--- src/rtl/llsc_ctrl_if.sv ---
// rtl/llsc_ctrl_if.sv - CPU, dcache, snoop and link-module signal bundle for llsc_ctrl
interface llsc_ctrl_if #(
  parameter int WORD_W = 32
);
  logic              cpu_ren;
  logic              cpu_wen;
  logic              cpu_atomic;
  logic [WORD_W-1:0] cpu_addr;
  logic [WORD_W-1:0] cpu_store;
  logic              cpu_ready;
  logic [WORD_W-1:0] cpu_rdata;

  logic              cache_ren;
  logic              cache_wen;
  logic [WORD_W-1:0] cache_addr;
  logic [WORD_W-1:0] cache_wdata;
  logic              cache_ready;
  logic [WORD_W-1:0] cache_rdata;

  logic              snoop_valid;
  logic [WORD_W-1:0] snoop_addr;

  logic [WORD_W-1:0] lm_addr_cpu;
  logic [WORD_W-1:0] lm_addr_bus;
  logic              lm_update;
  logic              lm_invalid;
  logic              lm_write_valid;

  // slave: the sequencer itself; master: the surrounding core, cache and link module
  modport slave (
    input  cpu_ren, cpu_wen, cpu_atomic, cpu_addr, cpu_store,
    output cpu_ready, cpu_rdata,
    output cache_ren, cache_wen, cache_addr, cache_wdata,
    input  cache_ready, cache_rdata,
    input  snoop_valid, snoop_addr,
    output lm_addr_cpu, lm_addr_bus, lm_update, lm_invalid,
    input  lm_write_valid
  );

  modport master (
    output cpu_ren, cpu_wen, cpu_atomic, cpu_addr, cpu_store,
    input  cpu_ready, cpu_rdata,
    input  cache_ren, cache_wen, cache_addr, cache_wdata,
    output cache_ready, cache_rdata,
    output snoop_valid, snoop_addr,
    input  lm_addr_cpu, lm_addr_bus, lm_update, lm_invalid,
    output lm_write_valid
  );
endinterface

--- src/rtl/llsc_ctrl.sv ---
// rtl/llsc_ctrl.sv - per-core LL/SC sequencer between CPU memory port and L1 dcache
module llsc_ctrl #(
  parameter int WORD_W = 32
) (
  input logic        CLK,
  input logic        RST,
  llsc_ctrl_if.slave bus
);
  typedef logic [WORD_W-1:0] word_t;

  typedef enum logic [2:0] {
    IDLE,
    LL_ACC,
    SC_CHK,
    SC_ACC,
    DONE
  } state_t;

  state_t state, state_n;
  word_t  data_q, data_n;
  word_t  word_addr;
  logic   snoop_hit;

  always_ff @(posedge CLK) begin
    if (RST) begin
      state  <= IDLE;
      data_q <= '0;
    end else begin
      state  <= state_n;
      data_q <= data_n;
    end
  end

  always_comb begin
    state_n          = state;
    data_n           = data_q;
    word_addr        = {bus.cpu_addr[WORD_W-1:2], 2'b00};
    snoop_hit        = bus.snoop_valid && (bus.snoop_addr[WORD_W-1:2] == bus.cpu_addr[WORD_W-1:2]);
    bus.cpu_ready    = 1'b0;
    bus.cpu_rdata    = '0;
    bus.cache_ren    = 1'b0;
    bus.cache_wen    = 1'b0;
    bus.cache_addr   = '0;
    bus.cache_wdata  = '0;
    bus.lm_addr_cpu  = '0;
    bus.lm_addr_bus  = '0;
    bus.lm_update    = 1'b0;
    bus.lm_invalid   = 1'b0;

    if (RST) begin
      // Holding the link cleared while in reset keeps a stale link from surviving it
      bus.lm_invalid = 1'b1;
    end else begin
      bus.lm_addr_cpu = word_addr;
      bus.lm_addr_bus = bus.snoop_valid ? bus.snoop_addr : '0;

      case (state)
        IDLE: begin
          bus.cpu_rdata = bus.cache_rdata;
          if (bus.cpu_wen) begin
            if (bus.cpu_atomic) begin
              state_n = SC_CHK;
            end else begin
              bus.cache_wen   = 1'b1;
              bus.cache_addr  = bus.cpu_addr;
              bus.cache_wdata = bus.cpu_store;
              bus.cpu_ready   = bus.cache_ready;
              // An ordinary store from this core to the linked word breaks the link
              bus.lm_invalid  = bus.cache_ready && bus.lm_write_valid;
            end
          end else if (bus.cpu_ren) begin
            if (bus.cpu_atomic) begin
              state_n = LL_ACC;
            end else begin
              bus.cache_ren  = 1'b1;
              bus.cache_addr = bus.cpu_addr;
              bus.cpu_ready  = bus.cache_ready;
            end
          end
        end

        LL_ACC: begin
          bus.cache_ren  = 1'b1;
          bus.cache_addr = bus.cpu_addr;
          if (bus.cache_ready) begin
            bus.lm_update = 1'b1;
            data_n        = bus.cache_rdata;
            state_n       = DONE;
          end
        end

        SC_CHK: begin
          if (bus.lm_write_valid && !snoop_hit) begin
            state_n = SC_ACC;
          end else begin
            data_n  = '0;
            state_n = DONE;
          end
        end

        SC_ACC: begin
          bus.cache_wen   = 1'b1;
          bus.cache_addr  = bus.cpu_addr;
          bus.cache_wdata = bus.cpu_store;
          if (bus.cache_ready) begin
            bus.lm_invalid = 1'b1;
            data_n         = word_t'(1);
            state_n        = DONE;
          end
        end

        DONE: begin
          bus.cpu_ready = 1'b1;
          bus.cpu_rdata = data_q;
          state_n       = IDLE;
        end

        default: state_n = IDLE;
      endcase
    end
  end
endmodule

--- src/flat_wrapper.sv ---
// flat-port wrapper written by rule: the top's interface ports become plain ports
module llsc_ctrl_flat 
#(
  parameter int WORD_W = 32
)
  (CLK, RST, bus_cpu_ren, bus_cpu_wen, bus_cpu_atomic, bus_cpu_addr, bus_cpu_store, bus_cpu_ready, bus_cpu_rdata, bus_cache_ren, bus_cache_wen, bus_cache_addr, bus_cache_wdata, bus_cache_ready, bus_cache_rdata, bus_snoop_valid, bus_snoop_addr, bus_lm_addr_cpu, bus_lm_addr_bus, bus_lm_update, bus_lm_invalid, bus_lm_write_valid);
  llsc_ctrl_if #(.WORD_W(WORD_W)) bus_i ();
  input logic CLK;
  input logic RST;
  input wire logic [$bits(bus_i.cpu_ren)-1:0] bus_cpu_ren;
  input wire logic [$bits(bus_i.cpu_wen)-1:0] bus_cpu_wen;
  input wire logic [$bits(bus_i.cpu_atomic)-1:0] bus_cpu_atomic;
  input wire logic [$bits(bus_i.cpu_addr)-1:0] bus_cpu_addr;
  input wire logic [$bits(bus_i.cpu_store)-1:0] bus_cpu_store;
  output wire logic [$bits(bus_i.cpu_ready)-1:0] bus_cpu_ready;
  output wire logic [$bits(bus_i.cpu_rdata)-1:0] bus_cpu_rdata;
  output wire logic [$bits(bus_i.cache_ren)-1:0] bus_cache_ren;
  output wire logic [$bits(bus_i.cache_wen)-1:0] bus_cache_wen;
  output wire logic [$bits(bus_i.cache_addr)-1:0] bus_cache_addr;
  output wire logic [$bits(bus_i.cache_wdata)-1:0] bus_cache_wdata;
  input wire logic [$bits(bus_i.cache_ready)-1:0] bus_cache_ready;
  input wire logic [$bits(bus_i.cache_rdata)-1:0] bus_cache_rdata;
  input wire logic [$bits(bus_i.snoop_valid)-1:0] bus_snoop_valid;
  input wire logic [$bits(bus_i.snoop_addr)-1:0] bus_snoop_addr;
  output wire logic [$bits(bus_i.lm_addr_cpu)-1:0] bus_lm_addr_cpu;
  output wire logic [$bits(bus_i.lm_addr_bus)-1:0] bus_lm_addr_bus;
  output wire logic [$bits(bus_i.lm_update)-1:0] bus_lm_update;
  output wire logic [$bits(bus_i.lm_invalid)-1:0] bus_lm_invalid;
  input wire logic [$bits(bus_i.lm_write_valid)-1:0] bus_lm_write_valid;
  assign bus_i.cpu_ren = bus_cpu_ren;
  assign bus_i.cpu_wen = bus_cpu_wen;
  assign bus_i.cpu_atomic = bus_cpu_atomic;
  assign bus_i.cpu_addr = bus_cpu_addr;
  assign bus_i.cpu_store = bus_cpu_store;
  assign bus_cpu_ready = bus_i.cpu_ready;
  assign bus_cpu_rdata = bus_i.cpu_rdata;
  assign bus_cache_ren = bus_i.cache_ren;
  assign bus_cache_wen = bus_i.cache_wen;
  assign bus_cache_addr = bus_i.cache_addr;
  assign bus_cache_wdata = bus_i.cache_wdata;
  assign bus_i.cache_ready = bus_cache_ready;
  assign bus_i.cache_rdata = bus_cache_rdata;
  assign bus_i.snoop_valid = bus_snoop_valid;
  assign bus_i.snoop_addr = bus_snoop_addr;
  assign bus_lm_addr_cpu = bus_i.lm_addr_cpu;
  assign bus_lm_addr_bus = bus_i.lm_addr_bus;
  assign bus_lm_update = bus_i.lm_update;
  assign bus_lm_invalid = bus_i.lm_invalid;
  assign bus_i.lm_write_valid = bus_lm_write_valid;
  llsc_ctrl #(.WORD_W(WORD_W)) u_core (.CLK(CLK), .RST(RST), .bus(bus_i));
endmodule
--- config.mk ---
export PLATFORM = asap7
export DESIGN_NAME = llsc_ctrl_flat
export DESIGN_NICKNAME = d
export VERILOG_FILES = /design/src/rtl/llsc_ctrl_if.sv /design/src/rtl/llsc_ctrl.sv /design/src/flat_wrapper.sv
export SDC_FILE = /design/constraint.sdc
export NUM_CORES = 1
export LEC_CHECK = 0
export BUFFER_PORTS_ARGS = -buffer_cell BUFx2_ASAP7_75t_R
export CORE_ASPECT_RATIO = 1.25
export CORE_MARGIN = 1.2
export CORE_UTILIZATION = 44
export CORNER = TC
export DETAILED_ROUTE_END_ITERATION = 16
export PLACE_DENSITY_LB_ADDON = 0.1
export SYNTH_ARGS = -nofsm -noshare
export SYNTH_HDL_FRONTEND = slang
export SYNTH_SLANG_ARGS = --single-unit
export TNS_END_PERCENT = 10
--- constraint.sdc ---
# times in ps, capacitances in fF
create_clock -name CLK -period 310 [get_ports CLK]
set_clock_uncertainty 20 [all_clocks]
set_input_delay 31 -clock CLK [delete_from_list [all_inputs] [get_ports CLK]]
set_output_delay 31 -clock CLK [all_outputs]
set_load 2 [all_outputs]
==> flow_summary_export.csv, run 1 <==
group,metric,value,unit
run_status,status,"complete, but fails checks",
run_status,violations,"negative setup slack",
cells_and_area,antenna_cells,0,
grt,track_usage,12.3,%
pwr,p_leak,90.6,nW
logic_synthesis,synth_compound_area_share,29.5,%
logic_synthesis,synth_area,54.6,um^2
sta,grt_setup_unrepaired,"true",
cells_and_area,nNetsFinal,959,
min_path,hold_end,"u_core.data_q[30]$_SDFFE_PP0P_",
detailed_routing,wl_m3,875,um
logic_synthesis,synth_adder_area_share,0,%
sta,worst_pin_slew,132,ps
pwr,peakVddDrop,0.00446,V
critical_path,crit_type,"flop to primary output",
place,port_buffers,298,
detailed_routing,routed_via_density,6.46,
critical_path,path_delay_family,"compound AO/OA/AOI/OAI gates",
clock_tree,cts-htree-levels,2,
min_path,hold_start,"bus_cache_rdata[30]",
place,gp_congestion,0.585,
clock_tree,clk_latency,55,ps
critical_path,critical_path_arrival,295,ps
floorplanning,die_h,14.9,um
detailed_routing,first_iter_violations,53,
detailed_routing,vias,5900,
critical_path,reg2reg_to,"u_core.data_q[3]$_SDFFE_PP0P_",
flow_run,drv_cap,0,
critical_path,cp_cell_sequence,"AND3x1 -> OA211x2 -> OA21x2 -> BUFx12f -> AND2x2 -> BUFx2",
sta,max_slew_margin,58.7,%
cells_and_area,synthToLayoutAreaGrowth,50.8,%
grt,overflow,0,
sta,setup_viol,97,
clock_tree,cts_buffer_depth,2,
floorplanning,core,120,um^2
floorplanning,io-pin-count,301,
logic_synthesis,yosys-top-cells-area,"AND2x2 (21%), DFFHQNx1 (19%), AO21x1 (16%), OA211x2 (7.7%), BUFx2 (6.0%)",
critical_path,rr_startpoint,"u_core.state[0]$_SDFFE_PP0P_",
sta,hold_viol,0,
detailed_routing,drc,0,
clock_tree,cts_tree,"done",
grt,grt_pass1_vias,5865,
logic_synthesis,synthCells,538,
min_path,hold_depth,3,
logic_synthesis,ys_ff_latch,35,
sta,period_needed,346,ps
logic_synthesis,synth_top_area_share,20.5,%
clock_tree,cts.sinks,35,
cells_and_area,fillers,720,
critical_path,slowest_stage,"DFFHQNx1",
critical_path,rr_worst_depth,7,
sta,period_share,111,%
logic_synthesis,yosys.area.top_type,"AND2x2",
critical_path,crit_required,259,ps
sta,whs,7.95,ps
detailed_routing,m4WireLength,361,um
clock_tree,clk_pin_slew,21,ps
sta,slew_viol_final,0,
floorplanning,rows,45,
grt,grt_max_degree,54,
critical_path,slowest_delay,61,ps
detailed_routing,drt-pass1-iter-count,4,
floorplanning,initial_core_util,45.5,%
detailed_routing,wl_per_cell,2.11,um
detailed_routing,wirelength,1.92,mm
clock_tree,cts_inserted_buffers,5,
sta,max_freq,2890,MHz
logic_synthesis,synth_area_per_cell,0.101,um^2
clock_tree,cts-root-buf,"BUFx4",
floorplanning,die_area,184,um^2
logic_synthesis,synth_comb_area_leader,"simple AND/OR/NAND/NOR gates",
cells_and_area,multi_input_area,38.6,um^2
detailed_routing,ant_nets,0,
logic_synthesis,yosys.area_share.simple,36.3,%
critical_path,critPathMaxFanout,32,
min_path,min-delay-path-class,"input pin to flop",
logic_synthesis,seq_area_frac_synth,18.7,%
critical_path,r2r_setup_slack,21,ps
pwr,p_per_area,12000,nW/um^2
pwr,finalPower,986,uW
grt,grt_pass1_wl,2.95,mm
logic_synthesis,yosys_warnings,1,
logic_synthesis,synth-xor-area-share,3.82,%
detailed_routing,wl_m2,553,um
cells_and_area,drive_gt1_share,63.5,%
logic_synthesis,ys_types,27,
critical_path,critPathLaunchType,"flop",
sta,setup_ws,-35.6,ps
place,hpwl,1.55,mm
critical_path,end_kind,"primary output",
floorplanning,die_x,12.4,um
critical_path,crit_buf_inv,2,
cells_and_area,regArea,10.2,um^2
==> registers in the layout (all words and copies together) (netlist names) <==
signal / count
u_core.data_q: 32
u_core.state: 3
==> cells by family after synthesis <==
family | after synthesis
AO/OA/AOI/OAI | 160
XOR/XNOR | 13
buffers and inverters | 106
flip-flops | 35
other | 1
AND/OR/NAND/NOR | 223
==> report_power, final <==
group          internal [mW]  switching [mW]
logic                  0.375           0.338
clock network         0.0485          0.0436
registers              0.167          0.0138
==> how the worst max path moves through the flow <==
| stage | slack, ps | endpoint | startpoint | depth (start not counted) |
|---|---|---|---|---|
| floorplan | 15 | bus_cache_addr[10] | u_core.state[0]$_SDFFE_PP0P_ | 7 |
| global placement | 14 | u_core.data_q[8]$_SDFFE_PP0P_ | bus_cpu_addr[14] | 8 |
| detailed placement | 8 | bus_cache_wdata[12] | u_core.state[1]$_SDFFE_PP0P_ | 5 |
| CTS | -30 | bus_cache_addr[10] | u_core.state[1]$_SDFFE_PP0P_ | 6 |
| global route | -38 | bus_cache_addr[25] | u_core.state[1]$_SDFFE_PP0P_ | 6 |
| finish | -36 | bus_cache_addr[25] | u_core.state[1]$_SDFFE_PP0P_ | 6 |
==> timing repair <==
action                                  in CTS  in global routing
resized for setup                           99                  9
endpoints found under the setup margin      97                 98
gates cloned                                 4                  0
endpoints found under the hold margin        1                  0
setup buffers                                1                  1
hold buffers                                 2                  0
pin swaps                                   32                  4
==> synth_stat cells, drive strengths merged <==
| cell type | count |
|---|---|
| NOR2 | 36 |
| AOI22 | 2 |
| OR4 | 9 |
| NAND2 | 4 |
| DFFHQN | 35 |
| XOR2 | 13 |
| OR3 | 3 |
| OA222 | 1 |
| OAI22 | 5 |
| INV | 58 |
| AND4 | 3 |
| OAI21 | 2 |
| OA211 | 36 |
| AOI21 | 1 |
| NOR3 | 1 |
| OR2 | 1 |
| AO21 | 99 |
| AND3 | 37 |
| NAND3 | 1 |
| AO22 | 8 |
| AND2 | 128 |
| BUF | 48 |
| OA21 | 5 |
| AO221 | 1 |
| TIELO | 1 |
==> stage by stage <==
stage	utilization, %	TNS (ps)	cell area, um^2	cells	worst slack, ps
global placement	64.4	0	77.3	898	13.5
global route	68.6	-2684	82.3	913	-38.1
finish	68.6	-2169	82.3	913	-35.6
floorplan	-	0	54.6	539	14.7
detailed placement	64.4	0	77.3	898	8.35
CTS	68.1	-1956	81.8	912	-30.3
==> cells in the final DEF (no fill, tap or decap), drive strengths merged <==
master	synthesis	routed
AO221	1	1
AND3	37	37
NAND2	4	4
OAI22	5	5
AND2	128	128
INV	58	58
AND4	3	3
XOR2	13	13
TIELO	1	2
BUF	48	328
OA211	36	40
NOR3	1	1
AOI22	2	2
OAI21	2	2
AO21	99	99
AOI21	1	1
OR3	3	3
OA222	1	1
OR2	1	1
NAND3	1	1
DFFHQN	35	35
OA21	5	5
OR4	9	9
NOR2	36	36
AO22	8	8
==> layer usage <==
| layer | GRT usage [%] | share of wire, % | up-vias |
|---|---|---|---|
| M1 | - | - | 2367 |
| M2 | 21.6 | 29 | 2873 |
| M3 | 24.1 | 45 | 514 |
| M4 | 9.68 | 19 | 146 |
| M5 | 5.32 | 6.9 | 0 |
| M6 | 0 | 0 | 0 |
| M7 | 0 | 0 | - |
==> final cells by class <==
type                       instances  share of cell area (%)
clock buffer                       7                    1.01
inverter                          58                    3.21
multi-input combinational        400                    46.8
sequential                        35                    12.4
tap                               90                    3.19
tie                                2                   0.106
timing repair buffer             321                    33.2
==> worst min-delay path, delay by kind of cell <==
kind,cells,cell delay (ps)
buffers and inverters,1,17
AO/OA/AOI/OAI,2,50
No activity file was read; power rests on OpenSTA's default activity.
==> run 2: changes to the inputs <==
--- a/config.mk
+++ b/config.mk
@@ -6,9 +6,11 @@
 export NUM_CORES = 1
 export LEC_CHECK = 0
 export BUFFER_PORTS_ARGS = -buffer_cell BUFx2_ASAP7_75t_R
+export CELL_PAD_IN_SITES_DETAIL_PLACEMENT = 0
+export CELL_PAD_IN_SITES_GLOBAL_PLACEMENT = 1
 export CORE_ASPECT_RATIO = 1.25
-export CORE_MARGIN = 1.2
-export CORE_UTILIZATION = 44
+export CORE_MARGIN = 2
+export CORE_UTILIZATION = 30
 export CORNER = TC
 export DETAILED_ROUTE_END_ITERATION = 16
 export PLACE_DENSITY_LB_ADDON = 0.1
==> run 2 against run 1 <==
The run still ends with negative setup slack unresolved. Clock power rose by 7.2%. Worst hold slack got worse by 4.1 ps. Cell area rose by 6.4%. Largest power group unchanged. Total power rose by 9.5%. Die area rose by 67%. Critical path depth did not move. Final cell count rose by 3.1%. Flip-flop and latch count did not move. Largest cell class unchanged. Combinational power rose by 12%. Utilization fell by 19 points. Fmax fell by 1.3%.
==> flow_summary_export.csv, run 2 (synthesized netlist as in run 1, its figures left out) <==
group,metric,value,unit
place,hpwl,2.04,mm
detailed_routing,wl_m3,1.08,mm
cells_and_area,synthToLayoutAreaGrowth,60.4,%
sta,grt_setup_unrepaired,"true",
sta,max_slew_margin,51.1,%
critical_path,cp_num_cells,6,
clock_tree,cts-htree-levels,2,
flow_run,drv_cap,0,
critical_path,worstSetupStartpoint,"u_core.state[1]$_SDFFE_PP0P_",
sta,period_share,113,%
floorplanning,io-pin-count,301,
cells_and_area,largestRegisters,"u_core.data_q (32), u_core.state (3)",
cells_and_area,drive_gt1_share,64.9,%
critical_path,critPathLaunchType,"flop",
detailed_routing,wirelength,2.55,mm
critical_path,cpMostUsedCell,"BUFx6f",
cells_and_area,largest-register,"u_core.data_q",
clock_tree,cts_inserted_buffers,5,
critical_path,critical_path_arrival,299,ps
floorplanning,die_area,307,um^2
run_status,status,"complete, but fails checks",
grt,grt_max_degree,63,
sta,worst_pin_slew,157,ps
run_status,violations,"negative setup slack",
floorplanning,die_h,19.1,um
clock_tree,cts_tree,"done",
pwr,p_per_area,12300,nW/um^2
detailed_routing,routed_via_density,6.59,
clock_tree,cts.sinks,35,
detailed_routing,drt-pass1-iter-count,4,
grt,grt_pass1_wl,3.66,mm
cells_and_area,final_cell_mix,"BUFx2 (221), AND2x2 (122), AO21x1 (99)",
pwr,peakVddDrop,0.00419,V
critical_path,r2r_setup_slack,8,ps
floorplanning,die_x,16.1,um
cells_and_area,final_cell_area,87.6,um^2
cells_and_area,nNetsFinal,966,
critical_path,crit_buf_inv,2,
detailed_routing,vias,6197,
pwr,p_leak,103,nW
detailed_routing,wl_per_cell,2.71,um
critical_path,rr_startpoint,"u_core.state[0]$_SDFFE_PP0P_",
sta,max_freq,2860,MHz
critical_path,crit_required,259,ps
clock_tree,cts-root-buf,"BUFx4",
sta,setup_ws,-40.1,ps
clock_tree,clk_pin_slew,25,ps
clock_tree,clk_latency,57,ps
grt,gr-max-usage-layer,"M3",
grt,m3_usage,17.4,%
critical_path,cp_cell_sequence,"AND3x1 -> OA211x2 -> OA21x2 -> BUFx6f -> AND2x2 -> BUFx6f",
place,placed_area,78.0,um^2
critical_path,reg2reg_to,"u_core.data_q[19]$_SDFFE_PP0P_",
min_path,min-delay-path-class,"input pin to flop",
critical_path,rr_worst_depth,8,
critical_path,slowest_delay,72,ps
detailed_routing,first_iter_violations,160,
critical_path,critPathMaxFanout,8,
place,gp_congestion,0.608,
grt,grt_pass1_vias,5993,
critical_path,slowest_stage,"DFFHQNx1",
place,port_buffers,298,
detailed_routing,wl_m2,738,um
cells_and_area,fillers,1043,
detailed_routing,m4WireLength,402,um
grt,track_usage,9.64,%
critical_path,crit_type,"flop to primary output",
cells_and_area,antenna_cells,0,
grt,m4_usage,7.84,%
sta,setup_viol,97,
sta,slew_viol_final,0,
sta,period_needed,350,ps
cells_and_area,largest_reg_flops,32,
floorplanning,core,178,um^2
detailed_routing,drc,0,
critical_path,end_kind,"primary output",
detailed_routing,ant_nets,0,
floorplanning,initial_core_util,30.7,%
cells_and_area,final_common_cell,"BUFx2",
grt,use_m2,15.6,%
sta,hold_viol,0,
clock_tree,cts_buffer_depth,2,
critical_path,crit_path_end,"bus_cache_addr[12]",
floorplanning,rows,55,
critical_path,path_delay_family,"flip-flops",
grt,overflow,0,
sta,final.setup.tns,-2699,ps
-- run 2: cell count changes in the layout (fill, tap and decap cells not counted), moves of 3 or more --
cell	before	now
NOR2x1	36	28
BUFx6f	41	83
AND2x4	1	6
BUFx2	237	221
BUFx3	41	21
AND2x2	127	122
BUFx12f	2	5
NOR2x2	0	8
-- run 2: through the flow --
step | setup WS (ps) | utilization, % | instances | total power, mW | hold slack, ps
floorplan | 14.7 | - | 539 | 0.658 | 7.87
global placement | 13.8 | 43.8 | 920 | 0.840 | 40.5
detailed placement | 13.9 | 43.8 | 920 | 0.841 | 40.3
CTS | -36.2 | 47.6 | 937 | 1.02 | 3.29
global route | -48.8 | 49.2 | 941 | 1.12 | 2.30
finish | -40.1 | 49.2 | 941 | 1.08 | 3.88
-- run 2: worst min-delay path by stage --
stage | from | cells past startpoint | end | slack (ps)
finish | bus_cache_rdata[23] | 3 | u_core.data_q[23]$_SDFFE_PP0P_ | 4
global route | bus_cache_rdata[15] | 3 | u_core.data_q[15]$_SDFFE_PP0P_ | 2
CTS | bus_cache_rdata[23] | 3 | u_core.data_q[23]$_SDFFE_PP0P_ | 3
detailed placement | RST | 2 | u_core.state[2]$_SDFFE_PP0P_ | 40
global placement | RST | 2 | u_core.state[2]$_SDFFE_PP0P_ | 41
floorplan | RST | 1 | u_core.state[2]$_SDFFE_PP0P_ | 8
-- run 2: repair_timing --
action	4_1_cts	5_1_grt
gates cloned	5	2
pin swaps	29	3
hold buffers	2	0
resized for setup	142	56
setup buffers	2	2
endpoints found under the setup margin	98	99
hold endpoints to repair	1	0
-- run 2: worst reg2reg max path, stage by stage, from the launching register on --
cell,delay (ps)
DFFHQNx1,70
BUFx3,32
INVx2,11
AND2x4,19
BUFx6f,17
OA21x2,37
BUFx6f,31
AO21x1,29
OA211x2,31
-- run 2: per-layer routing --
metal	part of all wire [%]	vias to the layer above
M7	0	-
M6	0.078	4
M5	13	4
M4	16	209
M3	42	506
M2	29	3098
M1	-	2376
-- run 2: area by class of cell --
type | count | area (um^2) | area share (%)
well taps | 110 | 3.21 | 3.66
clock inverters | 2 | 0.175 | 0.200
multi-input cells | 398 | 39.2 | 44.7
flip-flops and latches | 35 | 10.2 | 11.7
inverters | 58 | 2.64 | 3.01
tie cells | 2 | 0.0875 | 0.0999
clock buffers | 6 | 0.714 | 0.816
repair buffers | 330 | 31.4 | 35.8
-- run 2: power by group --
group,leakage (nW),switching [mW],internal (mW)
logic,93.9,0.365,0.432
clock network,1.11,0.0528,0.0460
registers,7.71,0.0163,0.167
total,103,0.434,0.645
==> run 3: changes to the inputs <==
--- a/config.mk
+++ b/config.mk
@@ -10,7 +10,7 @@
 export CELL_PAD_IN_SITES_GLOBAL_PLACEMENT = 1
 export CORE_ASPECT_RATIO = 1.25
 export CORE_MARGIN = 2
-export CORE_UTILIZATION = 30
+export CORE_UTILIZATION = 27
 export CORNER = TC
 export DETAILED_ROUTE_END_ITERATION = 16
 export PLACE_DENSITY_LB_ADDON = 0.1
==> constraint.sdc (replaced) <==
# times in ps, capacitances in fF
create_clock -name CLK -period 300 [get_ports CLK]
set_clock_uncertainty 20 [all_clocks]
set_input_delay 30 -clock CLK [delete_from_list [all_inputs] [get_ports CLK]]
set_output_delay 30 -clock CLK [all_outputs]
set_load 0.5 [all_outputs]
==> run 3 against run 2 <==
The flow still finishes with violations (negative setup slack). Sequential power increased by 2%. First-iteration DRC count decreased by 37%. Via count decreased by 6.2%. Worst hold slack improved by 0.87 ps. Clock-buffer cell count unchanged. Final cell count decreased by 0.11%. Combinational power decreased by 17%. Flip-flop and latch count unchanged. Die area increased by 8.5%. Critical endpoint is now bus_cache_wdata[11]. Largest power group unchanged.
==> flow_summary_export.csv, run 3 (synthesized netlist as in run 1, its figures left out) <==
group,metric,value,unit
run_status,status,"complete, but fails checks",
run_status,violations,"negative setup slack",
pwr,peakVddDrop,0.00341,V
min_path,hold_depth,3,
sta,max_slew_margin,71.3,%
cells_and_area,nNetsFinal,959,
pwr,finalPower,950,uW
detailed_routing,routed_via_density,6.19,
detailed_routing,wl_per_cell,2.53,um
clock_tree,clk_latency,56,ps
cells_and_area,final_cell_mix,"BUFx2 (293), AND2x2 (126), AO21x1 (99)",
clock_tree,cts-root-buf,"BUFx4",
sta,worst_pin_slew,92.0,ps
pwr,switchingPower,372,uW
floorplanning,initial_core_util,27.6,%
cells_and_area,drive_gt1_share,64.1,%
place,gp_congestion,0.584,
grt,grt_max_degree,59,
cells_and_area,regArea,10.2,um^2
sta,setup_viol,97,
cells_and_area,multi_input_area,38.5,um^2
pwr,p_clk_share,10.6,%
sta,setup_ws,-38.9,ps
grt,track_usage,8.17,%
critical_path,critPathLaunchType,"flop",
pwr,p_sw_share,39.2,%
sta,grt_setup_unrepaired,"true",
flow_run,drv_cap,0,
clock_tree,cts-htree-levels,2,
detailed_routing,first_iter_violations,101,
critical_path,crit_type,"flop to primary output",
clock_tree,clk_pin_slew,24,ps
critical_path,rr_worst_depth,7,
critical_path,r2r_setup_slack,24,ps
floorplanning,core,198,um^2
floorplanning,rows,58,
cells_and_area,final_common_cell,"BUFx2",
floorplanning,die_h,19.9,um
place,hpwl,1.99,mm
cells_and_area,largest-register,"u_core.data_q",
pwr,p_int,578,uW
cells_and_area,largest_reg_flops,32,
detailed_routing,drc,0,
grt,grt_pass1_wl,3.42,mm
critical_path,reg2reg_to,"u_core.data_q[9]$_SDFFE_PP0P_",
critical_path,rr_startpoint,"u_core.state[0]$_SDFFE_PP0P_",
sta,max_freq,2950,MHz
cells_and_area,fin_util,41.2,%
sta,hold_viol,0,
detailed_routing,wirelength,2.38,mm
min_path,hold_end,"u_core.data_q[29]$_SDFFE_PP0P_",
critical_path,critPathMaxFanout,33,
grt,grt_pass1_vias,5807,
floorplanning,die_area,333,um^2
critical_path,crit_required,250,ps
detailed_routing,drt-pass1-iter-count,4,
cells_and_area,antenna_cells,0,
pwr,p_leak,84.9,nW
floorplanning,io-pin-count,301,
critical_path,critical_path_arrival,289,ps
detailed_routing,vias,5814,
detailed_routing,ant_nets,0,
grt,overflow,0,
cells_and_area,largestRegisters,"u_core.data_q (32), u_core.state (3)",
critical_path,end_kind,"primary output",
cells_and_area,fillers,1187,
floorplanning,die_x,16.7,um
min_path,hold_start,"bus_cache_rdata[29]",
place,placed_area,78.5,um^2
place,dp_slack,14.6,ps
clock_tree,cts_buffer_depth,2,
pwr,p_per_area,11700,nW/um^2
place,port_buffers,298,
min_path,min-delay-path-class,"input pin to flop",
cells_and_area,synthToLayoutAreaGrowth,49.2,%
clock_tree,cts_tree,"done",
sta,period_share,113,%
sta,period_needed,339,ps
pwr,combPwrFrac,69.7,%
clock_tree,cts_inserted_buffers,5,
pwr,p_seq_share,19.7,%
cells_and_area,final_cell_area,81.4,um^2
sta,slew_viol_final,0,
clock_tree,cts.sinks,35,
## run 3: changes by cell type in the layout (fill, tap and decap cells not counted), sizes merged
| cell | before | now |
|---|---|---|
| OA211 | 38 | 36 |
| BUF | 336 | 331 |
## run 3: how the worst max path moves through the flow
stage / start / to / slack, ps / cells after the start
final: u_core.state[1]$_SDFFE_PP0P_ / bus_cache_wdata[11] / -39 / 6
after global placement: bus_cpu_addr[6] / u_core.data_q[26]$_SDFFE_PP0P_ / 16 / 8
after floorplan: u_core.state[0]$_SDFFE_PP0P_ / bus_cache_addr[10] / 9 / 7
after CTS: u_core.state[0]$_SDFFE_PP0P_ / bus_cpu_rdata[9] / -34 / 8
after global routing: u_core.state[1]$_SDFFE_PP0P_ / bus_cache_wdata[19] / -44 / 6
after detailed placement: bus_cpu_addr[6] / u_core.data_q[15]$_SDFFE_PP0P_ / 15 / 8
## run 3: metrics by stage
step / setup TNS (ps) / instances / hold WS, ps
after CTS: -2947 / 939 / 4.10
after global placement: 0 / 925 / 40.1
after global routing: -3827 / 940 / 3.31
after floorplan: 0 / 539 / 6.87
after detailed placement: 0 / 925 / 39.9
final: -3009 / 940 / 4.75
## run 3: area by class of cell
| class | count | area share (%) |
|---|---|---|
| clock buffer | 6 | 0.877 |
| clock inverter | 2 | 0.215 |
| inverter | 58 | 3.24 |
| multi-input combinational | 396 | 47.3 |
| sequential | 35 | 12.5 |
| tap | 116 | 4.15 |
| tie | 2 | 0.107 |
| timing repair buffer | 325 | 31.6 |
## run 3: critical path, stage by stage, from the launching register on
cell and delay, ps:
DFFHQNx1 61, BUFx6f 25, AND4x1 34, OA211x2 34, BUFx12f 22, AND2x2 28
BUFx2 17
## run 3: metal layers
layer	track usage, %	vias to the layer above	routed length (um)
M1	-	2356	-
M2	13.8	2856	771
M3	15.5	420	1020
M4	5.92	182	319
M5	5.32	0	268
M6	0	0	0
M7	0	-	0
## run 3: timing repair
action | CTS | global route
gates cloned | 2 | 1
setup endpoints to repair | 98 | 98
resized for setup | 19 | 15
setup buffers | 2 | 0
pin swaps | 3 | 1
hold buffers | 2 | 0
endpoints found under the hold margin | 2 | 0
## run 3: power groups by stage
| stage | clock network (mW) | registers (mW) | logic (mW) |
|---|---|---|---|
| after global routing | 0.106 | 0.188 | 0.699 |
| after CTS | 0.102 | 0.186 | 0.664 |
| after detailed placement | 0 | 0.192 | 0.632 |
| after global placement | 0 | 0.192 | 0.631 |
| final | 0.101 | 0.187 | 0.662 |
| after floorplan | 0 | 0.189 | 0.442 |
